--- src/rtl/defuzz.sv ---
// -----------------------------------------------------------------------------
// defuzz -- output stage of the fuzzy controller.
//
// Converts the aggregated weighted-sum pair into a crisp integer percentage:
//   G = floor(floor((S_wg << 15) / max(S_w, EPS)) * 100 / 2^15),
// clamped to 0..100 and registered.
//
// Handshake: none. There is no valid/ready pair; the inputs are sampled on
// every rising edge of clk and the result appears on G_out just after that
// edge (one cycle of latency). A new result is produced every cycle.
//
// Ports:
//   clk    in   1   system clock, rising-edge active
//   rst_n  in   1   synchronous active-low reset (G_out <= 0)
//   S_w    in  16   sum of rule weights, unsigned Q1.15
//   S_wg   in  16   sum of weight x consequent, unsigned Q1.15
//   G_out  out  8   crisp output, unsigned integer percent 0..100
// -----------------------------------------------------------------------------
module defuzz #(
    parameter logic [15:0] EPS = 16'd1
) (
    input  logic        clk,
    input  logic        rst_n,
    input  logic [15:0] S_w,
    input  logic [15:0] S_wg,
    output logic [7:0]  G_out
);

    logic [15:0] den;
    logic [30:0] num;
    logic [30:0] ratio;
    logic [37:0] prod;
    logic [22:0] pct;
    logic [7:0]  g_next;

    // Denominator floor keeps the divide defined when S_w is (near) zero.
    assign den = (S_w < EPS) ? EPS : S_w;
    assign num = {S_wg, 15'd0};

    // Restoring long division, one quotient bit per numerator bit, MSB first.
    // The remainder is always < den before the shift, so it fits in 17 bits
    // after shifting in the next numerator bit.
    logic [16:0] rem;
    always_comb begin
        rem   = 17'd0;
        ratio = 31'd0;
        for (int i = 30; i >= 0; i--) begin
            rem = {rem[15:0], num[i]};
            if (rem >= {1'b0, den}) begin
                rem      = rem - {1'b0, den};
                ratio[i] = 1'b1;
            end
        end
    end

    // 31-bit ratio times 100 needs 38 bits to avoid any wrap.
    assign prod = {7'd0, ratio} * 38'd100;
    assign pct  = 23'(prod >> 15);

    assign g_next = (pct > 23'd100) ? 8'd100 : pct[7:0];

    always_ff @(posedge clk) begin
        if (!rst_n) begin
            G_out <= 8'd0;
        end else begin
            G_out <= g_next;
        end
    end

endmodule

--- config.mk ---
export PLATFORM = asap7
export DESIGN_NAME = defuzz
export DESIGN_NICKNAME = d
export VERILOG_FILES = /design/src/rtl/defuzz.sv
export SDC_FILE = /design/constraint.sdc
export NUM_CORES = 1
export LEC_CHECK = 0
export ABC_AREA = 1
export BUFFER_PORTS_ARGS = -buffer_cell BUFx2_ASAP7_75t_R
export CAP_MARGIN = 20
export CORE_MARGIN = 1
export CORE_UTILIZATION = 35
export CORNER = BC
export CTS_BUF_LIST = BUFx16f_ASAP7_75t_R
export DETAILED_ROUTE_END_ITERATION = 6
export PLACE_DENSITY = 0.58
export SYNTH_ARGS = -nofsm -noshare
export SYNTH_HDL_FRONTEND = slang
export SYNTH_SLANG_ARGS = --single-unit
--- constraint.sdc ---
# times in ps, capacitances in fF
create_clock -name clk -period 5330 [get_ports clk]
set_input_delay 533 -clock clk [delete_from_list [all_inputs] [get_ports clk]]
set_output_delay 533 -clock clk [all_outputs]
set_load 0.5 [all_outputs]
# Word-level counts from Yosys, hierarchy flattened
# Cells that the tools add are included.
dict set report totals {
  romBits 0
  output_inout_bits 8
  wordCells 131
  memories 0
  register_bits 8
  ram_bits 0
  latchBits 0
  input_bits 34
}
dict set report classes {
  addsub 30
  n_bitwise 1
  n_reduce_logical 1
  muxes 63
  order_cmp 33
  n_div 0
  mul 1
  eq_ne 0
  n_shift 0
}
# cell count
set ops {}
lappend ops {{17-bit by 16-bit >= comparator with 1-bit output} 30}
lappend ops {{16-bit 2-to-1 mux} 31}
lappend ops {{16-bit subtractor} 29}
lappend ops {{31-bit by 5-bit multiplier with 36-bit output, second input constant} 1}
lappend ops {{1-bit 2-to-1 mux} 31}
lappend ops {{23-bit by 7-bit greater-than comparator with 1-bit output, second input constant} 1}
lappend ops {{1-bit by 16-bit >= comparator with 1-bit output} 1}
lappend ops {{16-bit by 1-bit less-than comparator with 1-bit output, second input constant} 1}
lappend ops {{1-bit by 16-bit subtractor with 16-bit output} 1}
lappend ops {{7-bit 2-to-1 mux} 1}
lappend ops {{2-bit OR reduction} 1}
lappend ops {{1-bit inverter} 1}

# Longest topological paths before layout
# Gate-level depths: netlist (run 1).
dict set report logic_depth {
  ltp_word 67
  depth_mapped 328
}

# Least setup slack after synthesis (run 1)
# No wires, ideal clock.
dict set report synth_timing {
  kind {input-to-reg}
  from {in S_w[13]}
  to {reg G_out[2]}
  required_ps 5315.4
  setup_time_ps 14.6
  setup_slack_ps -515.3
  path_stages 315
  arrival_ps 5830.6
  path_buffers 32
  path_cell_list {BUFx6f -> NOR2x1 -> NAND2x1 -> NOR2x1 -> AOI21x1 -> OAI21x1 -> NAND2x2 -> INVx2 -> NAND2x1 -> AOI21x1 -> NAND2x1 -> XOR2x2 -> FAx1 -> INVx1 -> OAI21x1 -> OAI21x1 -> NOR2x1 -> NOR2x1 -> [... 279 more ...] -> NAND3x1 -> XOR2x2 -> NAND2x1 -> NAND2x1 -> NOR2x1 -> NAND2x1 -> NOR2x1 -> OAI21x1 -> NAND2x1 -> AO21x1 -> XNOR2x1 -> NAND2x1 -> NOR2x1 -> NAND2x1 -> NOR2x2 -> INVx1 -> NOR2x2 -> AOI21x1}
}
dict set report synth_between {
  elab_chain_len 67
}
# item line
set synth_rtl {}
lappend synth_rtl {{start, declared} 24} ;# input logic [15:0] S_w,
lappend synth_rtl {{16-bit by 1-bit less-than comparator with 1-bit output} 37} ;# assign den = (S_w < EPS) ? EPS : S_w;
lappend synth_rtl {{16-bit 2-to-1 mux (*)} 37}
lappend synth_rtl {{1-bit by 16-bit subtractor with 16-bit output / 1-bit by 16-bit >= comparator with 1-bit output (equally long branches)} {50, 49}}
lappend synth_rtl {{16-bit 2-to-1 mux} 49} ;# if (rem >= {1'b0, den}) begin
lappend synth_rtl {{16-bit subtractor / 17-bit by 16-bit >= comparator with 1-bit output (equally long branches)} {50, 49}}
lappend synth_rtl {{16-bit 2-to-1 mux} 49}
lappend synth_rtl {{16-bit subtractor / 17-bit by 16-bit >= comparator with 1-bit output (equally long branches)} {50, 49}}
lappend synth_rtl {{16-bit 2-to-1 mux} 49}
lappend synth_rtl {{[... 51 more ...]} -}
lappend synth_rtl {{16-bit 2-to-1 mux} 49}
lappend synth_rtl {{16-bit subtractor / 17-bit by 16-bit >= comparator with 1-bit output (equally long branches)} {50, 49}}
lappend synth_rtl {{16-bit 2-to-1 mux} 49}
lappend synth_rtl {{17-bit by 16-bit >= comparator with 1-bit output} 49}
lappend synth_rtl {{1-bit 2-to-1 mux} 49}
lappend synth_rtl {{31-bit by 5-bit multiplier with 36-bit output (*)} 57} ;# assign prod = {7'd0, ratio} * 38'd100;
lappend synth_rtl {{23-bit by 7-bit greater-than comparator with 1-bit output} 60} ;# assign g_next = (pct > 23'd100) ? 8'd100 : pct[7:0];
lappend synth_rtl {{7-bit 2-to-1 mux (*)} 60}
lappend synth_rtl {{end signal, assigned} 66} ;# G_out <= g_next;
lappend synth_rtl {{end, declared} 26} ;# output logic [7:0] G_out
# Mark *: on every way between the ends. The rest lies on a longest branch, timed or not.
# A chain may end at the register's enable or synchronous reset.

# Worst setup path in the final report (run 1)
dict set report layout_timing {
  from {in S_w[2]}
  to {reg G_out[5]}
}
# Same word-level chain as after synthesis.

==> results of run 1 <==
[layout make-up]
cell class              count  area, µm²  area share (%)
multi-input cells        6230        706            79.1
repair buffers           1244        121            13.5
inverters                1112       50.1            5.61
well taps                 441       12.9            1.44
flip-flops and latches      8       2.33           0.261
clock buffers               3      0.962           0.108
tie cells                   1     0.0437         0.00490
[what timing repair did]
item                                    4_1_cts  5_1_grt
setup buffers                               107      566
resized for setup                            81      303
pin swaps                                    68      568
gates cloned                                  6       18
hold buffers                                  0        0
endpoints found under the setup margin        7        7
[worst min-delay path, stage by stage]
cell,delay (ps)
BUFx2,15
INVx1,12
AOI21x1,7
[Yosys cell counts, drive strengths merged]
cell type  count  area share (%)
AND2         120             1.3
AND3          78            0.86
AND4           4           0.055
AO21         140             1.5
AO22          11            0.18
AO221          3           0.055
AO31           1           0.029
AO32           7            0.10
AOI21        982              14
AOI211         6            0.13
AOI22          9            0.17
AOI221         2           0.051
BUF          304             6.4
DFFHQN         8            0.29
FA            39             1.0
INV         1112             6.2
MAJ           23            0.38
NAND2       1508              17
NAND3        364             7.6
NOR2        1254              14
NOR3         152             3.1
OA21          79             1.0
OA22           4           0.074
OAI21       1007              15
OAI22          1           0.018
OR2            9           0.099
OR4            3           0.039
TIELO          1          0.0055
XNOR2         31            0.63
XOR2         390             7.9
[path summary, 6_finish.rpt]
check / slack, ps / start / endpoint / cells after the start
worst max-delay path: 74 / S_w[2] / G_out[5] / 294
worst min-delay path: 527 / rst_n / G_out[2] / 3
[through the flow]
stage / util, % / setup slack (ps) / instance area (µm²)
after floorplan: - / -312 / 799
after global placement: 35.9 / -131 / 811
after detailed placement: 35.9 / -184 / 811
after CTS: 36.6 / 0.0537 / 826
after global routing: 39.5 / -95.4 / 892
final: 39.5 / 73.9 / 892
[layer usage]
metal | share of wire (%) | GRT usage, % | vias up
M3 | 52 | 21.9 | 3171
M6 | 0.0046 | 0 | 0
M5 | 0.77 | 0.273 | 2
M4 | 10 | 1.61 | 147
M7 | 0 | 0 | -
M1 | - | - | 26300
M2 | 37 | 23.9 | 37200
[logic make-up after synthesis]
family / after synthesis / share of synthesized area [%]
AO/OA/AOI/OAI: 2252 / 32.6
flip-flops: 8 / 0.294
other: 1 / 0.00552
AND/OR/NAND/NOR: 3492 / 44.6
adder cells (fa/ha/maj): 62 / 1.38
buffers and inverters: 1416 / 12.6
XOR/XNOR: 421 / 8.52
==> summary.md, run 1 <==
| Metric | Value |
|---|---|
| Nets | `8673` |
| Clock Root Buffer | `BUFx16f` |
| Top delay family on crit path | `simple AND/OR/NAND/NOR gates` |
| Critical path endpoint category | `register` |
| Setup Crit Path Kind | `in -> reg` |
| Setup crit start kind | `input pin` |
| Routed wl M3 | `about 11000 µm` |
| Hold/Removal Path Class | `in -> reg` |
| Core footprint | `between 2000 and 2500 µm²` |
| Number of global-route vias before repair | `between 50k and 60k` |
| Global-route wire length before repair | `31700 µm` |
| Final setup fails | `0` |
| Slew Viols, Final | `0` |
| ANT nets after route | `0` |
| Ant. Diodes | `0` |
| Starting DRT DRC Count | `about 700` |
| Routed length on M4 | `around 2200 µm` |
| Placed cells | `~8.3k` |
| Syn Inst Count | `between 7k and 8k` |
| Synth Cell Area | `around 800 µm²` |
| Hold Fails Final Rpt | `0` |
| Initial Util | `between 30% and 40%` |
| Num CTS Buffers | `3` |
| Most flop-heavy register | `G_out` |
| Top cell by count, worst path | `NAND2x1` |
| Synth Net Count | `between 7k and 8k` |
| DP HPWL | `between 15000 and 20000 µm` |
| Yosys warns | `1` |
| Crit path largest cell delay | `between 40 and 50 ps` |
| GRT Total Usage | `around a tenth` |
| Seq cells post-synth | `8` |
| Most frequent cells in the layout | `1301 x NAND2x1, 1101 x NOR2x1, 1024 x BUFx3` |
| Row count | `176` |
| Worst-path cell with the longest stage delay | `FAx1` |
| Wire length per cell | `about 2.4 µm` |
| Routability Congestion | `approximately 0.61` |
| Slew @ Worst Pin | `300 ps` |
| Hold WS | `roughly 530 ps` |
| Number of cells in the finished layout apart from fillers | `9039` |
| Setup TNS | `0 ps` |
| CP required | `~5300 ps` |
| Ports | `between 40 and 50` |
| Reg clk slew, reported paths | `around 7 ps` |
| Port Buf Inserts | `41` |
| Vias | `approximately 67k` |
| Max FFs per register | `8` |
| Wl on M2 | `around 8000 µm` |
| TritonCTS clock tree | `done` |
| WL final | `about 22000 µm` |
| Unique masters post-synth | `52` |
| Buffers plus inverters on the worst setup path | `62` |
| DRT Pass-1 Iters | `4` |
| Most common cell after layout, fill and taps aside | `NAND2x1` |
| Gr ovfl total | `0` |
| Largest net degree at the start of global routing | `59` |
| Via density | `approximately 7.4` |
| F_max | `190 MHz` |
| Die Height | `around 50 µm` |
| Biggest regs | `G_out x8` |
| DR DRC count | `0` |
| Max-cap violations | `0` |
| Highest net fanout along the worst path | `21` |
| # fillers | `~11k` |
| Die width | `49.6 µm` |
| Die area | `roughly 2500 µm²` |
| Run status | `finished clean` |
| Crit path DAT | `roughly 5300 ps` |
| Fin crit period | `roughly 5300 ps` |
| Clk sinks | `8` |
| Fin crit share | `about 100%` |
| Synth Area per Inst | `a little over 0.1 µm²` |
| Share of the yosys chip area belonging to registers | `less than 1%` |
| Share of layout cells above drive strength 1 | `around 28%` |
| Clock tree buffer depth | `2` |
| H-tree levels | `1` |
| Relative slew slack | `roughly 6.3%` |
| Synthesis-to-finish area growth | `12.5%` |
| RSZ-0062 raised after global routing | `yes` |
Power of run 1 is left out: the tool's default activity adds up to more than one toggle a clock period on the data nets, which glitch-free logic cannot reach.
==> run 2: changes to the inputs <==
--- a/config.mk
+++ b/config.mk
@@ -8,6 +8,7 @@
 export ABC_AREA = 1
 export BUFFER_PORTS_ARGS = -buffer_cell BUFx2_ASAP7_75t_R
 export CAP_MARGIN = 20
+export CORE_ASPECT_RATIO = 1.2
 export CORE_MARGIN = 1
 export CORE_UTILIZATION = 35
 export CORNER = BC
==> run 2 against run 1 <==
Against the previous run: flip-flop and latch count is the same; core utilization grew 0.44 points; via count grew 0.31%; clock-buffer cell count is the same; hold slack gained 7.2 ps; largest cell class unchanged.
==> summary.md, run 2 (synthesis results as in run 1) <==
| Metric | Value |
|---|---|
| Core footprint | `2250 µm² (was 2260 µm²)` |
| Crit path DAT | `5256 ps (was 5275 ps)` |
| Port Buf Inserts | `41 (unchanged)` |
| Most flop-heavy register | `G_out (unchanged)` |
| Slew Viols, Final | `0 (unchanged)` |
| GRT Total Usage | `10.3% (was 9.95%)` |
| Final setup fails | `0 (unchanged)` |
| F_max | `191 MHz (was 190 MHz)` |
| Starting DRT DRC Count | `598 (was 718)` |
| Clock tree buffer depth | `2 (unchanged)` |
| Fin crit period | `5237 ps (was 5256 ps)` |
| Placed cells | `8416 (was 8339)` |
| Highest net fanout along the worst path | `19 (was 21)` |
| Max-cap violations | `0 (unchanged)` |
| Crit path largest cell delay | `35 ps (was 42 ps)` |
| CP required | `5349 ps (about the same)` |
| Top delay family on crit path | `simple AND/OR/NAND/NOR gates (unchanged)` |
| Largest net degree at the start of global routing | `52 (was 59)` |
| Ports | `42 (unchanged)` |
| Gr ovfl total | `0 (unchanged)` |
| Share of layout cells above drive strength 1 | `28.7% (was 27.8%)` |
| Clk sinks | `8 (unchanged)` |
| Finished Cell Area | `898 µm² (was 892 µm²)` |
| Relative slew slack | `16.7% (was 6.27%)` |
| DR DRC count | `0 (unchanged)` |
| Global-route wire length before repair | `32400 µm (was 31700 µm)` |
| Final core occ | `39.9% (was 39.5%)` |
| GRT busiest layer | `M3 (was M2)` |
| Num CTS Buffers | `3 (unchanged)` |
| Max FFs per register | `8 (unchanged)` |
| Critical path origin | `S_w[3] (was S_w[2])` |
| Buffers plus inverters on the worst setup path | `52 (was 62)` |
| Nets | `8729 (was 8673)` |
| Vias | `67.0k (was 66.8k)` |
| Critical Path Sink | `G_out[6] (was G_out[5])` |
| M2 usage | `22.4% (was 23.9%)` |
| Slew @ Worst Pin | `267 ps (was 300 ps)` |
| HP Start | `rst_n (unchanged)` |
| RSZ-0062 raised after global routing | `yes (unchanged)` |
| Hold_buf cts | `0 (unchanged)` |
| ANT nets after route | `0 (unchanged)` |
| Routability Congestion | `0.608 (was 0.612)` |
| Clock Root Buffer | `BUFx16f (unchanged)` |
| GR Layer Usage M3 | `24.5% (was 21.9%)` |
| CP Depth | `285 (was 294)` |
| Hold/Removal Path Class | `in -> reg (unchanged)` |
| Fin crit share | `98.3% (was 98.6%)` |
| DRT Pass-1 Iters | `5 (was 4)` |
| Most frequent cells in the layout | `1290 x NAND2x1, 1100 x NOR2x1, 1093 x BUFx3 (was 1301 x NAND2x1, 1101 x NOR2x1, 1024 x BUFx3)` |
| Reg clk slew, reported paths | `8 ps (was 7 ps)` |
| Setup crit start kind | `input pin (unchanged)` |
| Worst-path cell with the longest stage delay | `BUFx3 (was FAx1)` |
| Wire length per cell | `2.46 µm (was 2.40 µm)` |
| Setup Crit Path Kind | `in -> reg (unchanged)` |
| Die area | `2460 µm² (about the same)` |
| Initial Util | `35.2% (was 35.1%)` |
| Die Height | `54.1 µm (was 49.6 µm)` |
| Die width | `45.5 µm (was 49.6 µm)` |
| Placed Area | `815 µm² (was 811 µm²)` |
| Ant. Diodes | `0 (unchanged)` |
| Row count | `192 (was 176)` |
| Run status | `finished clean (unchanged)` |
| Top cell by count, worst path | `NAND2x1 (unchanged)` |
| TritonCTS clock tree | `done (unchanged)` |
| Number of global-route vias before repair | `58.7k (was 57.9k)` |
| Via density | `7.33 (was 7.39)` |
| M4 Track Usage GR | `1.31% (was 1.61%)` |
| Hold WS | `534 ps (was 527 ps)` |
| DP HPWL | `18100 µm (was 17600 µm)` |
| Hold Fails Final Rpt | `0 (unchanged)` |
| WL final | `22400 µm (was 21700 µm)` |
| Synthesis-to-finish area growth | `13.3% (was 12.5%)` |
| Critical path endpoint category | `register (unchanged)` |
| Biggest regs | `G_out x8 (unchanged)` |
| Most common cell after layout, fill and taps aside | `NAND2x1 (unchanged)` |
| Number of cells in the finished layout apart from fillers | `9135 (was 9039)` |
| H-tree levels | `1 (unchanged)` |
run 2: changes by cell type in the layout (fill, tap and decap cells not counted), moves of 3 or more:
| cell | change |
|---|---|
| NAND2x2 | +11 |
| BUFx6f | -26 |
| BUFx3 | +69 |
| NAND3x2 | +3 |
| AO21x2 | +3 |
| INVx2 | +14 |
| NAND2x1 | -11 |
| INVx1 | -15 |
| NAND3x1 | -3 |
| AO21x1 | -3 |
| BUFx4f | +6 |
| BUFx2 | +9 |
run 2: layer usage:
| layer | wire, µm | share of wire, % | vias up |
|---|---|---|---|
| M6 | 3 | 0.013 | 0 |
| M1 | - | - | 26400 |
| M7 | 0 | 0 | - |
| M3 | 12600 | 56 | 3024 |
| M2 | 7560 | 34 | 37300 |
| M5 | 360 | 1.6 | 4 |
| M4 | 1930 | 8.6 | 246 |
run 2: cell type report:
type,instances,area [µm²]
well taps,481,14.0
fillers,11400,1350
repair buffers,1301,124
inverters,1112,50.3
multi-input cells,6229,707
tie cells,1,0.0437
clock buffers,3,0.962
flip-flops and latches,8,2.33
run 2: timing repair:
action                     in CTS  in global routing
setup buffers                  69                617
gates resized for setup        60                349
pin swaps                      65                651
setup endpoints to repair       7                  7
gates cloned                    5                 26
run 2: worst min path at each step:
stage / slack (ps) / cells after the start / to
4_1_cts: 533 / 3 / G_out[6]
6_report: 534 / 3 / G_out[6]
3_3_place_gp: 565 / 3 / G_out[6]
3_5_place_dp: 567 / 3 / G_out[6]
2_1_floorplan: 538 / 2 / G_out[0]
5_1_grt: 539 / 3 / G_out[6]
run 2: metrics by stage:
step / setup WS, ps / setup TNS (ps)
detailed placement: -128 / -891
floorplan: -312 / -2169
global placement: -79.2 / -544
finish: 92.8 / 0
CTS: 1.59 / 0
global route: -64.2 / -441
run 2: worst min-delay path, stage by stage:
cell and delay [ps]:
BUFx2 16, INVx1 15, AOI21x1 7
Power of run 2 is left out for the same reason.
